==> config.mk <==
export PLATFORM = ihp-sg13g2
export DESIGN_NAME = sync_fifo_pro_flat
export DESIGN_NICKNAME = d
export VERILOG_FILES = /design/src/rtl/sync_fifo_pro_if.sv /design/src/rtl/sync_fifo_pro.sv /design/src/flat_wrapper.sv
export SDC_FILE = /design/constraint.sdc
export NUM_CORES = 1
export LEC_CHECK = 0
export ABC_AREA = 1
export BUFFER_PORTS_ARGS = -buffer_cell sg13g2_buf_2
export CAP_MARGIN = 20
export CELL_PAD_IN_SITES_DETAIL_PLACEMENT = 1
export CELL_PAD_IN_SITES_GLOBAL_PLACEMENT = 2
export CORE_MARGIN = 22
export CORE_UTILIZATION = 30
export DETAILED_ROUTE_END_ITERATION = 16
export PLACE_DENSITY_LB_ADDON = 0.12
export SYNTH_ARGS = -nofsm -noshare
export SYNTH_HDL_FRONTEND = slang
export SYNTH_SLANG_ARGS = --single-unit
==> constraint.sdc <==
create_clock -name clk -period 1.3 [get_ports clk]
set_input_delay 0.26 -clock clk [delete_from_list [all_inputs] [get_ports clk]]
set_output_delay 0.26 -clock clk [all_outputs]
set_load 0.01 [all_outputs]
==> src/rtl/sync_fifo_pro_if.sv <==
// Producer/consumer bundle for sync_fifo_pro: write side, read side, status and sticky error flags.
// master drives requests and write data; slave is the FIFO itself.
interface sync_fifo_pro_if #(
   parameter int DATA_WIDTH = 32,
   parameter int CNT_WIDTH  = 5
);
   logic                  wr_en;
   logic [DATA_WIDTH-1:0] wr_data;
   logic                  full;
   logic                  almost_full;
   logic                  rd_en;
   logic [DATA_WIDTH-1:0] rd_data;
   logic                  rd_valid;
   logic                  empty;
   logic                  almost_empty;
   logic [CNT_WIDTH-1:0]  level;
   logic                  overflow;
   logic                  underflow;

   modport master (
      output wr_en, wr_data, rd_en,
      input  full, almost_full, rd_data, rd_valid, empty, almost_empty, level, overflow, underflow
   );

   modport slave (
      input  wr_en, wr_data, rd_en,
      output full, almost_full, rd_data, rd_valid, empty, almost_empty, level, overflow, underflow
   );
endinterface

==> src/rtl/sync_fifo_pro.sv <==
// Single-clock FIFO, any DEPTH >= 2; standard read has 1-cycle data latency, FWFT shows the head combinationally.
// Writes while full and reads while empty are dropped and latched into sticky overflow/underflow.
module sync_fifo_pro #(
   parameter int    DEPTH      = 16,
   parameter int    DATA_WIDTH = 32,
   parameter int    CNT_WIDTH  = $clog2(DEPTH + 1),
   parameter bit    FWFT       = 1'b0,
   parameter int    AF_THRESH  = DEPTH - 2,
   parameter int    AE_THRESH  = 2,
   parameter string RAM_TYPE   = "distributed"
) (
   input  logic           clk,
   input  logic           rst,
   sync_fifo_pro_if.slave bus
);
   localparam int PTR_W = (DEPTH > 1) ? $clog2(DEPTH) : 1;
   localparam logic [PTR_W-1:0]     PTR_MAX = PTR_W'(DEPTH - 1);
   localparam logic [CNT_WIDTH-1:0] DEPTH_C = CNT_WIDTH'(DEPTH);
   localparam logic [CNT_WIDTH-1:0] AF_C    = CNT_WIDTH'(AF_THRESH);
   localparam logic [CNT_WIDTH-1:0] AE_C    = CNT_WIDTH'(AE_THRESH);

   if (DEPTH < 2) begin : g_bad_depth
      $error("sync_fifo_pro: DEPTH must be >= 2");
   end
   if (AF_THRESH < 1 || AF_THRESH > DEPTH) begin : g_bad_af
      $error("sync_fifo_pro: AF_THRESH must lie in 1..DEPTH");
   end
   if (AE_THRESH < 0 || AE_THRESH > DEPTH - 1) begin : g_bad_ae
      $error("sync_fifo_pro: AE_THRESH must lie in 0..DEPTH-1");
   end
   if (FWFT && RAM_TYPE == "block") begin : g_bad_ram
      $error("sync_fifo_pro: block RAM cannot provide a fall-through read port");
   end

   logic [DATA_WIDTH-1:0] mem [DEPTH];
   logic [PTR_W-1:0]      wr_ptr;
   logic [PTR_W-1:0]      rd_ptr;
   logic [CNT_WIDTH-1:0]  level_q;
   logic [CNT_WIDTH-1:0]  level_nxt;
   logic                  full_q;
   logic                  empty_q;
   logic                  af_q;
   logic                  ae_q;
   logic                  ovf_q;
   logic                  unf_q;
   logic                  wr_acc;
   logic                  rd_acc;

   // Accept decisions use the registered flags only, so a simultaneous pop never frees room for a push.
   assign wr_acc = bus.wr_en & ~full_q;
   assign rd_acc = bus.rd_en & ~empty_q;

   always_comb begin
      level_nxt = level_q;
      if (wr_acc && !rd_acc) begin
         level_nxt = level_q + 1'b1;
      end else if (rd_acc && !wr_acc) begin
         level_nxt = level_q - 1'b1;
      end
   end

   always_ff @(posedge clk) begin
      if (rst) begin
         wr_ptr  <= '0;
         rd_ptr  <= '0;
         level_q <= '0;
         full_q  <= 1'b0;
         empty_q <= 1'b1;
         af_q    <= 1'b0;
         ae_q    <= 1'b1;
         ovf_q   <= 1'b0;
         unf_q   <= 1'b0;
      end else begin
         if (wr_acc) begin
            wr_ptr <= (wr_ptr == PTR_MAX) ? '0 : wr_ptr + 1'b1;
         end
         if (rd_acc) begin
            rd_ptr <= (rd_ptr == PTR_MAX) ? '0 : rd_ptr + 1'b1;
         end
         level_q <= level_nxt;
         full_q  <= (level_nxt == DEPTH_C);
         empty_q <= (level_nxt == '0);
         af_q    <= (level_nxt >= AF_C);
         ae_q    <= (level_nxt <= AE_C);
         if (bus.wr_en && full_q) begin
            ovf_q <= 1'b1;
         end
         if (bus.rd_en && empty_q) begin
            unf_q <= 1'b1;
         end
      end
   end

   // Storage is never cleared; reset only discards it by zeroing the pointers.
   always_ff @(posedge clk) begin
      if (wr_acc && !rst) begin
         mem[wr_ptr] <= bus.wr_data;
      end
   end

   if (FWFT) begin : g_fwft
      assign bus.rd_data  = mem[rd_ptr];
      assign bus.rd_valid = ~empty_q;
   end else begin : g_std
      logic [DATA_WIDTH-1:0] rd_data_q;
      logic                  rd_valid_q;

      always_ff @(posedge clk) begin
         if (rst) begin
            rd_data_q  <= '0;
            rd_valid_q <= 1'b0;
         end else begin
            rd_valid_q <= rd_acc;
            if (rd_acc) begin
               rd_data_q <= mem[rd_ptr];
            end
         end
      end

      assign bus.rd_data  = rd_data_q;
      assign bus.rd_valid = rd_valid_q;
   end

   assign bus.full         = full_q;
   assign bus.empty        = empty_q;
   assign bus.almost_full  = af_q;
   assign bus.almost_empty = ae_q;
   assign bus.level        = level_q;
   assign bus.overflow     = ovf_q;
   assign bus.underflow    = unf_q;
endmodule

==> src/flat_wrapper.sv <==
// flat-port wrapper written by rule: the top's interface ports become plain ports
module sync_fifo_pro_flat 
#(
   parameter int    DEPTH      = 16,
   parameter int    DATA_WIDTH = 32,
   parameter int    CNT_WIDTH  = $clog2(DEPTH + 1),
   parameter bit    FWFT       = 1'b0,
   parameter int    AF_THRESH  = DEPTH - 2,
   parameter int    AE_THRESH  = 2,
   parameter string RAM_TYPE   = "           "
)
  (clk, rst, bus_wr_en, bus_wr_data, bus_rd_en, bus_full, bus_almost_full, bus_rd_data, bus_rd_valid, bus_empty, bus_almost_empty, bus_level, bus_overflow, bus_underflow);
  sync_fifo_pro_if #(.DATA_WIDTH(DATA_WIDTH), .CNT_WIDTH(CNT_WIDTH)) bus_i ();
  input  logic clk;
  input  logic rst;
  input wire logic [$bits(bus_i.wr_en)-1:0] bus_wr_en;
  input wire logic [$bits(bus_i.wr_data)-1:0] bus_wr_data;
  input wire logic [$bits(bus_i.rd_en)-1:0] bus_rd_en;
  output wire logic [$bits(bus_i.full)-1:0] bus_full;
  output wire logic [$bits(bus_i.almost_full)-1:0] bus_almost_full;
  output wire logic [$bits(bus_i.rd_data)-1:0] bus_rd_data;
  output wire logic [$bits(bus_i.rd_valid)-1:0] bus_rd_valid;
  output wire logic [$bits(bus_i.empty)-1:0] bus_empty;
  output wire logic [$bits(bus_i.almost_empty)-1:0] bus_almost_empty;
  output wire logic [$bits(bus_i.level)-1:0] bus_level;
  output wire logic [$bits(bus_i.overflow)-1:0] bus_overflow;
  output wire logic [$bits(bus_i.underflow)-1:0] bus_underflow;
  assign bus_i.wr_en = bus_wr_en;
  assign bus_i.wr_data = bus_wr_data;
  assign bus_i.rd_en = bus_rd_en;
  assign bus_full = bus_i.full;
  assign bus_almost_full = bus_i.almost_full;
  assign bus_rd_data = bus_i.rd_data;
  assign bus_rd_valid = bus_i.rd_valid;
  assign bus_empty = bus_i.empty;
  assign bus_almost_empty = bus_i.almost_empty;
  assign bus_level = bus_i.level;
  assign bus_overflow = bus_i.overflow;
  assign bus_underflow = bus_i.underflow;
  sync_fifo_pro #(.DEPTH(DEPTH), .DATA_WIDTH(DATA_WIDTH), .CNT_WIDTH(CNT_WIDTH), .FWFT(FWFT), .AF_THRESH(AF_THRESH), .AE_THRESH(AE_THRESH), .RAM_TYPE(RAM_TYPE)) u_core (.clk(clk), .rst(rst), .bus(bus_i));
endmodule
======== Word-level counts from Yosys, hierarchy flattened ========
Memories as Yosys holds them, arrays and structs flattened. A register that Yosys moved wholly into a read port is not among the register bits.
Index checks and enable logic that the tools add are counted.
word-level totals
  bits in registers ....................... 20
  bits in latches ......................... 0
  bits in writable memories ............... 512
  memory bits (read-only) ................. 0
  input port bits ......................... 36
  output and inout bits ................... 44
  memories kept ........................... 1
operators by class
  add/subtract/negate cells ............... 4
  multipliers ............................. 0
  div/mod/pow operators ................... 0
  order comparisons ....................... 2
  equal/unequal tests ..................... 3
  shifts and indexed selects .............. 0
  muxes and demuxes ....................... 6
  bitwise operators ....................... 4
  reduce and logical (&&, ||, !) cells .... 9
memory list
  name        depth  width  rd ports  clocked after memory_dff  write ports  RTL line             text
  u_core.mem  16     32     1         1                         1            sync_fifo_pro.sv:35  logic [DATA_WIDTH-1:0] mem [DEPTH];
operators with widths
  operator             number
  $mux 5               2
  $add 4x1->4 const B  2
  $eq 4x4->1 const B   2
  $mux 4               2
  $add 5x1->5 const B  1
  $eq 5x5->1 const B   1
  $ge 5x4->1 const B   1
  $le 5x2->1 const B   1
  $logic_and 1x1->1    5
  $logic_not 5->1      1
  $sub 5x1->5 const B  1
  $logic_not 1->1      3
  $and 1x1->1          2
  $mux 1               2
  $not 1->1            2

======== Longest topological paths before layout ========
Gate-level depths: netlist (run 1).
  depth in word-level cells ............... 7
  mapped depth ............................ 12
  depth with buffers taken out ............ 11

======== Worst setup path after synthesis (run 1) ========
No wires, ideal clock.
  kind .................................... flip-flop to flip-flop
  start point ............................. register u_core.rd_ptr[1]
  end point ............................... register u_core.g_std.rd_data_q[23], in the netlist u_core.bus.rd_data[23] (read register of u_core.mem)
  library setup time ...................... 0.124 ns
  arrival ................................. 0.949 ns
  slack ................................... 0.228 ns
  stages on the path, launching flop included .. 12
  path through ............................ dfrbpq_1 buf_8 inv_1 buf_4 nor2_2 buf_8 buf_4 nand2_1 nand3_1 nand3_1 and2_1 a21oi_1
RTL lines
  element                 RTL line              text
  start, declared         sync_fifo_pro.sv:37   logic [PTR_W-1:0] rd_ptr;
  start signal, assigned  sync_fifo_pro.sv:78   rd_ptr <= (rd_ptr == PTR_MAX) ? '0 : rd_ptr + 1'b1;
  end, declared           sync_fifo_pro.sv:105  logic [DATA_WIDTH-1:0] rd_data_q;

==> results of run 1 <==
-- cell type report --
| type | count | area [um^2] |
|---|---|---|
| Clock inverter | 1 | 10.9 |
| Fill cell | 11000 | 96300 |
| Clock buffer | 97 | 4400 |
| Sequential cell | 564 | 27600 |
| Timing Repair Buffer | 632 | 10500 |
| Tie cell | 564 | 4090 |
| Inverter | 109 | 628 |
| Multi-Input combinational cell | 2028 | 17600 |
-- worst max-delay path: cells and delay by family (launching register included) --
kind / cells / cell delay (ns)
buf+inv: 5 / 0.40
flops: 1 / 0.26
compound gates: 2 / 0.12
simple gates: 4 / 0.41
-- synthesized netlist by cell type, types with 4 or more instances --
cell type and number:
nor2_2 4, nor2b_1 4, inv_1 104, buf_4 126, buf_2 52, buf_1 65, nand2b_1 185, dfrbpq_1 564
nand2_2 7, inv_2 4, nand2_1 687, nor2_1 32, o21ai_1 565, buf_8 16, a22oi_1 26, and2_1 28
a21oi_1 186, nand3_1 293
-- state kept, by name, summed over array words and instances (netlist names) --
signal	flops
u_core.bus.overflow	1
u_core.bus.almost_full	1
u_core.wr_ptr	4
u_core.bus.almost_empty	1
u_core.bus.full	1
u_core.bus.rd_valid	1
u_core.bus.underflow	1
u_core.bus.empty	1
u_core.bus.level	5
u_core.mem	512
u_core.rd_ptr	4
u_core.bus.rd_data	32
-- power by group --
group / internal [W] / switching (W) / total [W]
registers: 0.0255 / 0.000589 / 0.0261
clock network: 0.0108 / 0.00564 / 0.0165
logic: 0.00200 / 0.00262 / 0.00463
total: 0.0383 / 0.00885 / 0.0472
-- routing by layer --
metal / vias up / global-route usage (%) / part of all wire [%]
Metal5: - / 0 / 0
Metal1: 11800 / - / -
Metal3: 132 / 14.2 / 46
Metal4: 0 / 0 / 0.53
Metal2: 10500 / 19.8 / 54
-- cell families after synthesis --
kind of cell | share of synthesized area (%)
simple gates | 20.7
compound gates | 14.6
flops | 56.9
buf+inv | 7.73
xor+xnor | 0.119
other cells | 0.0149
-- repair_timing --
item | in CTS | in global routing
pin swaps | 3 | 68
resized for setup | 23 | 324
setup buffers | 9 | 72
endpoints found under the setup margin | 231 | 389
-- worst max path at each step --
stage / from / end / slack [ns] / cells after the start
final: u_core.rd_ptr[0] / u_core.bus.rd_data[26] / -0.004 / 11
after floorplan: u_core.rd_ptr[1] / u_core.bus.rd_data[23] / 0.23 / 11
after detailed placement: bus_wr_en / u_core.mem[12][3] / -0.28 / 8
after CTS: u_core.rd_ptr[0] / u_core.bus.rd_data[18] / 0.0008 / 10
after global routing: u_core.wr_ptr[0] / u_core.mem[1][4] / -0.15 / 6
after global placement: bus_wr_en / u_core.mem[12][0] / -0.22 / 8
-- metrics by stage --
stage,utilization [%],cells,setup slack [ns],power [W]
after global placement,35.1,3822,-0.221,0.0304
after detailed placement,35.1,3822,-0.276,0.0305
after CTS,38.0,3929,0.000792,0.0471
final,40.3,3995,-0.00411,0.0472
after floorplan,-,3524,0.228,0.0286
after global routing,40.3,3995,-0.149,0.0487
==> results.yml, run 1 <==
pwr:
  total_leakage_power_nw: 6140
  vdd.ir_drop.worst_uv: 19600
  powerDensity_mw_per_mm2: 727
finish:
  final_cell_mix: "629 x nand2_1, 565 x o21ai_1, 564 x tiehi"
  final_common_cell: "nand2_1"
  area.growth.synth_to_final_pct: 33.6
  stdcell_area_mm2: 0.0649
  drive_gt1_share_pct: 16.1
  antennaDiodeCount: 0
  fin_nets: 4023
min_path:
  hp-class: "input pin to flop"
  whs_endpoint: "u_core.bus.rd_valid"
  min_from: "bus_rd_en"
  min_delay_path_depth: 3
floorplan:
  tap_cells: 0
  core_area_mm2: 0.161
  die_h_um: 446
  boundaryPins: 80
  start_util_pct: 30.2
  num_rows: 106
  fp.dieW_um: 446
  dieArea_mm2: 0.199
logic_synthesis:
  synth-seq-cells: 564
  synth_cells: 2961
  synth.distinct_cells: 27
  avgSynthCellArea_um2: 16.4
  ys_warn_count: 1
  synth.area.top_cells: "dfrbpq_1 57%, o21ai_1 11%, nand2_1 10%"
  yosysTopAreaCell: "dfrbpq_1"
  netlist_area_mm2: 0.0486
  synth_top_area_share_pct: 56.9
  ys_seq_area_share_pct: 56.9
  synth_flop_cell: "dfrbpq_1"
critical_path:
  cp_max_fo: 6
  r2r_slack_ns: -0.004
  worstSetupPathType: "flop to flop"
  crit_path_end_kind: "flop"
  r2r_end: "u_core.bus.rd_data[26]"
  slowest_delay_ns: 0.26
  worstPathArrival_ns: 1.52
  cp.required_ns: 1.52
  startpoint_type: "flop"
  worstPathCellList: "nand2_2 -> inv_4 -> buf_1 -> buf_2 -> buf_16 -> buf_16 -> a21oi_1 -> nand3_1 -> nand3_1 -> and2_1 -> a21oi_2"
  crit_slowest_cell: "dfrbpq_2"
  r2r-start: "u_core.rd_ptr[0]"
  reg2regPathDepth: 11
job:
  maxCapViolations: 0
sta:
  fin_crit_sh_pct: 100
  max_slew_margin_pct: 88.4
  worst_slew_pin_slew_ns: 0.292
  rsz0062_at_grt: "yes"
  fmax_mhz: 767
  finalSetupViolCount: 1
  tns_ns: -0.00411
  drv_fanout: 1
  finalHoldViolations: 0
  slew_viol_final: 0
  skew_ns: 0.0111
  holdWs_ns: 0.132
  setup_ws_ns: -0.00411
  fin_crit_ns: 1.30
route:
  route.detailed.drc: 0
  ant_nets: 0
  drt-metal2-wl_mm: 70.9
  vias: 22400
  routed_wl_mm: 132
  wl_metal4_um: 697
  wl_per_cell_um: 33.0
  wl_metal3_mm: 60.4
  vias_per_cell: 5.61
  initialDrtViolationCount: 709
  drtPass1Iterations: 4
clock_network:
  cts_buffer_depth: 3
  numClockSinks: 564
  path_clk_slew_ns: 0.03
  cts_max_level: 4
  clock_latency_ns: 0.35
  cts_tree: "done"
  hold_buffers: 0
  cts_buffers: 88
  cts-root-buf: "buf_16"
placement:
  io_buffers: 79
  dp_hpwl_mm: 99.4
  gp_congestion: 0.499
  place_area_mm2: 0.0565
global_route:
  grt_pass1_wl_mm: 190
  grt.overflow.total: 0
  antenna_found_initial: 0
  grt_usage_pct: 8.38
  grt_max_degree: 17
  grt_pass1_vias: 24100
status:
  status: "finished, violations left"
  failed_checks: "fanout limit, setup timing"
Power figures use the tool's default switching activity.
==> run 2: changes to the inputs <==
--- a/config.mk
+++ b/config.mk
@@ -14,6 +14,7 @@
 export CORE_UTILIZATION = 30
 export DETAILED_ROUTE_END_ITERATION = 16
 export PLACE_DENSITY_LB_ADDON = 0.12
+export SETUP_SLACK_MARGIN = 0.5
 export SYNTH_ARGS = -nofsm -noshare
 export SYNTH_HDL_FRONTEND = slang
 export SYNTH_SLANG_ARGS = --single-unit
==> results.yml, run 2 (synthesized netlist as in run 1, its figures left out) <==
status:
  status: "finished, violations left"
  failed_checks: "fanout limit"
clock_network:
  cts-root-buf: "buf_16"
  numClockSinks: 564
  clock_latency_ns: 0.35
  cts_buffer_depth: 3
  path_clk_slew_ns: 0.02
  cts_tree: "done"
  hold_buffers: 0
  cts_max_level: 4
  cts_buffers: 88
sta:
  fin_crit_sh_pct: 99.4
  finalHoldViolations: 0
  fin_crit_ns: 1.29
  drv_fanout: 1
  max_slew_margin_pct: 86.8
  skew_ns: 0.0113
  slew_viol_final: 0
  holdWs_ns: 0.131
  worst_slew_pin_slew_ns: 0.331
  fmax_mhz: 774
  finalSetupViolCount: 0
  rsz0062_at_grt: "yes"
placement:
  io_buffers: 79
  gp_congestion: 0.493
  dp_hpwl_mm: 102
floorplan:
  die_h_um: 446
  num_rows: 106
  boundaryPins: 80
  tap_cells: 0
  core_area_mm2: 0.161
  dieArea_mm2: 0.199
  fp.dieW_um: 446
  start_util_pct: 30.2
route:
  route.detailed.drc: 0
  vias_per_cell: 5.64
  drtPass1Iterations: 4
  initialDrtViolationCount: 873
  wl_per_cell_um: 33.6
  routed_wl_mm: 138
  vias: 23200
  ant_nets: 0
critical_path:
  worstPathArrival_ns: 1.51
  r2r_end: "u_core.mem[15][15]"
  cp.required_ns: 1.52
  r2r-start: "u_core.bus.full"
  path_delay_family: "buffers and inverters"
  worstPathCellList: "inv_2 -> nand2_2 -> nor2_2 -> buf_8 -> nand3_1 -> buf_2 -> buf_16 -> buf_16 -> buf_16 -> buf_16 -> o21ai_1"
  cp_max_fo: 8
  slowest_delay_ns: 0.18
  worstSetupPathType: "flop to flop"
  crit_top_cell: "buf_16"
  crit_path_end_kind: "flop"
  startpoint_type: "flop"
  r2r_slack_ns: 0.008
  cp_num_buf_inv: 7
  reg2regPathDepth: 11
  crit_slowest_cell: "dfrbpq_2"
global_route:
  grt_usage_pct: 8.71
  grt_pass1_vias: 25000
  grt_max_degree: 17
  grt.overflow.total: 0
  antenna_found_initial: 0
  grt_pass1_wl_mm: 198
finish:
  antennaDiodeCount: 0
  final_cell_mix: "565 x o21ai_1, 564 x tiehi, 555 x dfrbpq_1"
  drive_gt1_share_pct: 22.5
  final_common_cell: "o21ai_1"
  area.growth.synth_to_final_pct: 48.4
  final_util_pct: 44.7
  largest_reg_flops: 512
  fin_nets: 4140
  regMostFlops: "u_core.mem"
pwr:
  powerDensity_mw_per_mm2: 669
  total_leakage_power_nw: 5860
  vdd.ir_drop.worst_uv: 13800
job:
  maxCapViolations: 0
min_path:
  min_delay_path_depth: 3
  min_from: "bus_rd_en"
  whs_endpoint: "u_core.bus.underflow"
  hp-class: "input pin to flop"
==> run 2: cell count changes in the layout (fill, tap and decap cells not counted), moves of 5 or more <==
cell,change
a21oi_1,-21
a21oi_2,+21
buf_16,+147
buf_2,-17
buf_4,-37
buf_8,+27
dfrbpq_1,-7
dfrbpq_2,+7
nand2_1,-121
nand2_2,+121
nor2_1,-5
nor2_2,+5
==> run 2: tightest hold or removal path, delay by kind of cell <==
family	cells	cell delay (ns)
AOI/OAI and AO/OA	1	0.07
buffers and inverters	1	0.07
and+or+nand+nor	1	0.03
==> run 2: worst max path at each step <==
stage	endpoint	cells after the start	slack, ns	start
4_1_cts	u_core.bus.rd_data[15]	10	0.05	u_core.rd_ptr[1]
3_3_place_gp	u_core.mem[11][21]	10	-0.1	bus_wr_en
3_5_place_dp	u_core.bus.rd_data[19]	11	-0.27	u_core.rd_ptr[1]
2_1_floorplan	u_core.bus.rd_data[5]	11	0.24	u_core.rd_ptr[1]
5_1_grt	u_core.mem[15][0]	10	-0.07	u_core.bus.full
6_report	u_core.mem[15][15]	11	0.008	u_core.bus.full
==> run 2: power breakdown <==
group          switching [W]  internal [W]
sequential          0.000643        0.0255
clock                0.00572        0.0108
combinational        0.00284       0.00272
total                0.00920        0.0390
==> run 2: repair_timing <==
item                       4_1_cts  5_1_grt
setup buffers                   77       90
resized for setup              382      480
pin swaps                      100       90
setup endpoints to repair      605      605
==> run 2: routing by layer <==
metal,GRT usage (%),up-vias,wire length [um]
Metal5,0,-,0
Metal4,0.0666,0,1340
Metal3,14.4,163,61000
Metal2,21.0,11000,75700
Metal1,-,12100,-
==> run 2: cell type report <==
cell class | instances | area [um^2]
Sequential cell | 564 | 27600
Clock buffer | 97 | 4400
Tie cell | 564 | 4090
Multi-Input combinational cell | 2028 | 18200
Clock inverter | 1 | 10.9
Timing Repair Buffer | 749 | 17100
Inverter | 109 | 635
Fill cell | 10500 | 89100
==> run 2: per-stage QoR <==
step / power (W) / setup WS, ns / cells / TNS, ns / cell area [um^2]
2_1_floorplan: 0.0287 / 0.235 / 3524 / 0 / 53700
3_3_place_gp: 0.0305 / -0.0950 / 3845 / -3.32 / 57300
3_5_place_dp: 0.0306 / -0.271 / 3847 / -6.12 / 57400
4_1_cts: 0.0479 / 0.0478 / 4022 / 0 / 66700
5_1_grt: 0.0498 / -0.0666 / 4112 / -1.34 / 72100
6_report: 0.0482 / 0.00824 / 4112 / 0 / 72100
==> run 3: changes to the inputs <==
--- a/config.mk
+++ b/config.mk
@@ -11,7 +11,7 @@
 export CELL_PAD_IN_SITES_DETAIL_PLACEMENT = 1
 export CELL_PAD_IN_SITES_GLOBAL_PLACEMENT = 2
 export CORE_MARGIN = 22
-export CORE_UTILIZATION = 30
+export CORE_UTILIZATION = 42
 export DETAILED_ROUTE_END_ITERATION = 16
 export PLACE_DENSITY_LB_ADDON = 0.12
 export SETUP_SLACK_MARGIN = 0.5
==> results.yml, run 3 (synthesized netlist as in run 1, its figures left out) <==
global_route:
  grt_pass1_wl_mm: 192
  antenna_found_initial: 2
  grt_pass1_vias: 24600
  grt_max_degree: 17
  grt_usage_pct: 11.3
  grt.overflow.total: 0
route:
  vias: 24000
  initialDrtViolationCount: 1217
  vias_per_cell: 5.88
  route.detailed.drc: 0
  ant_nets: 0
  wl_per_cell_um: 33.6
  routed_wl_mm: 137
  drtPass1Iterations: 4
floorplan:
  tap_cells: 0
  boundaryPins: 80
  num_rows: 89
  core_area_mm2: 0.114
  fp.dieW_um: 384
  dieArea_mm2: 0.148
  die_h_um: 384
  start_util_pct: 42.5
min_path:
  hp-class: "input pin to flop"
sta:
  max_slew_margin_pct: 88.9
  tns_ns: -1.85
  slew_viol_final: 0
  holdWs_ns: 0.131
  fin_crit_sh_pct: 105
  rsz0062_at_grt: "yes"
  fmax_mhz: 729
  fin_crit_ns: 1.37
  skew_ns: 0.00921
  drv_fanout: 1
  setup_ws_ns: -0.0708
  worst_slew_pin_slew_ns: 0.279
  finalHoldViolations: 0
  finalSetupViolCount: 71
pwr:
  total_leakage_power_nw: 3010
  powerDensity_mw_per_mm2: 684
  vdd.ir_drop.worst_uv: 32600
job:
  maxCapViolations: 0
finish:
  drive_gt1_share_pct: 20.5
  area.growth.synth_to_final_pct: 43.2
  fin_nets: 4102
  largest_reg_flops: 512
  fill_cells: 7035
  final_cell_mix: "565 x o21ai_1, 564 x tiehi, 562 x nand2_1"
  fin_cells: 4075
  regMostFlops: "u_core.mem"
  final_common_cell: "o21ai_1"
critical_path:
  worstPathArrival_ns: 1.58
  crit_path_end_kind: "flop"
  cp.required_ns: 1.51
  startpoint_type: "flop"
  r2r_slack_ns: -0.07
  worstSetupPathType: "flop to flop"
  cp_max_fo: 8
clock_network:
  path_clk_slew_ns: 0.02
  cts_max_level: 4
  clock_latency_ns: 0.34
  cts_buffer_depth: 3
  cts_buffers: 88
  cts_tree: "done"
  numClockSinks: 564
  cts-root-buf: "buf_16"
placement:
  gp_congestion: 0.521
  dp_hpwl_mm: 96.5
  place_inst: 3855
  post-place-ws_ns: -0.277
  io_buffers: 79
status:
  failed_checks: "fanout limit, setup timing"
  status: "finished, violations left"
[run 3: worst max-delay path, stage by stage (launching register included)]
cell	delay [ns]
dfrbpq_2	0.18
inv_2	0.03
nand2_2	0.07
buf_1	0.09
nor3_2	0.13
buf_8	0.12
nand3_1	0.18
buf_2	0.15
buf_8	0.09
buf_16	0.08
buf_1	0.06
o21ai_1	0.07
[run 3: final timing paths]
path / cells past startpoint / to / from
worst max-delay path: 11 / u_core.mem[10][19] / u_core.bus.full
worst min-delay path: 3 / u_core.bus.underflow / bus_rd_en
worst max register to register: 11 / u_core.mem[10][19] / u_core.bus.full
worst min register to register: 2 / u_core.mem[9][12] / u_core.mem[9][12]
[run 3: cell type report]
class,instances,area (um^2),area share (%)
multi-input combinational,2028,18000,25.9
antenna,1,5.44,0.00782
tie,564,4090,5.88
clock buffer,97,4400,6.32
clock inverter,1,10.9,0.0156
inverter,109,621,0.892
sequential,564,27600,39.7
timing repair buffer,711,14800,21.3
[run 3: repair_timing]
action | 4_1_cts | 5_1_grt
resized for setup | 258 | 429
endpoints found under the setup margin | 605 | 605
hold buffers | 0 | 0
setup buffers | 50 | 71
pin swaps | 50 | 92
[run 3: report_power, final]
part	internal (W)	total [W]	switching, W
registers	0.0255	0.0261	0.000625
clock network	0.0108	0.0164	0.00560
logic	0.00219	0.00505	0.00285
[run 3: routing by layer]
layer	wire [um]	global-route usage, %
Metal2	75800	28.2
Metal5	0	0
Metal3	57200	17.8
Metal4	3900	0.336
[run 3: through the flow]
step                total power (W)  cell area, um^2  utilization [%]
detailed placement           0.0305            57300             50.1
finish                       0.0476            69600             60.9
global route                 0.0489            69600             60.9
global placement             0.0304            57200             50.1
CTS                          0.0470            64900             56.8
floorplan                    0.0287            53700                -
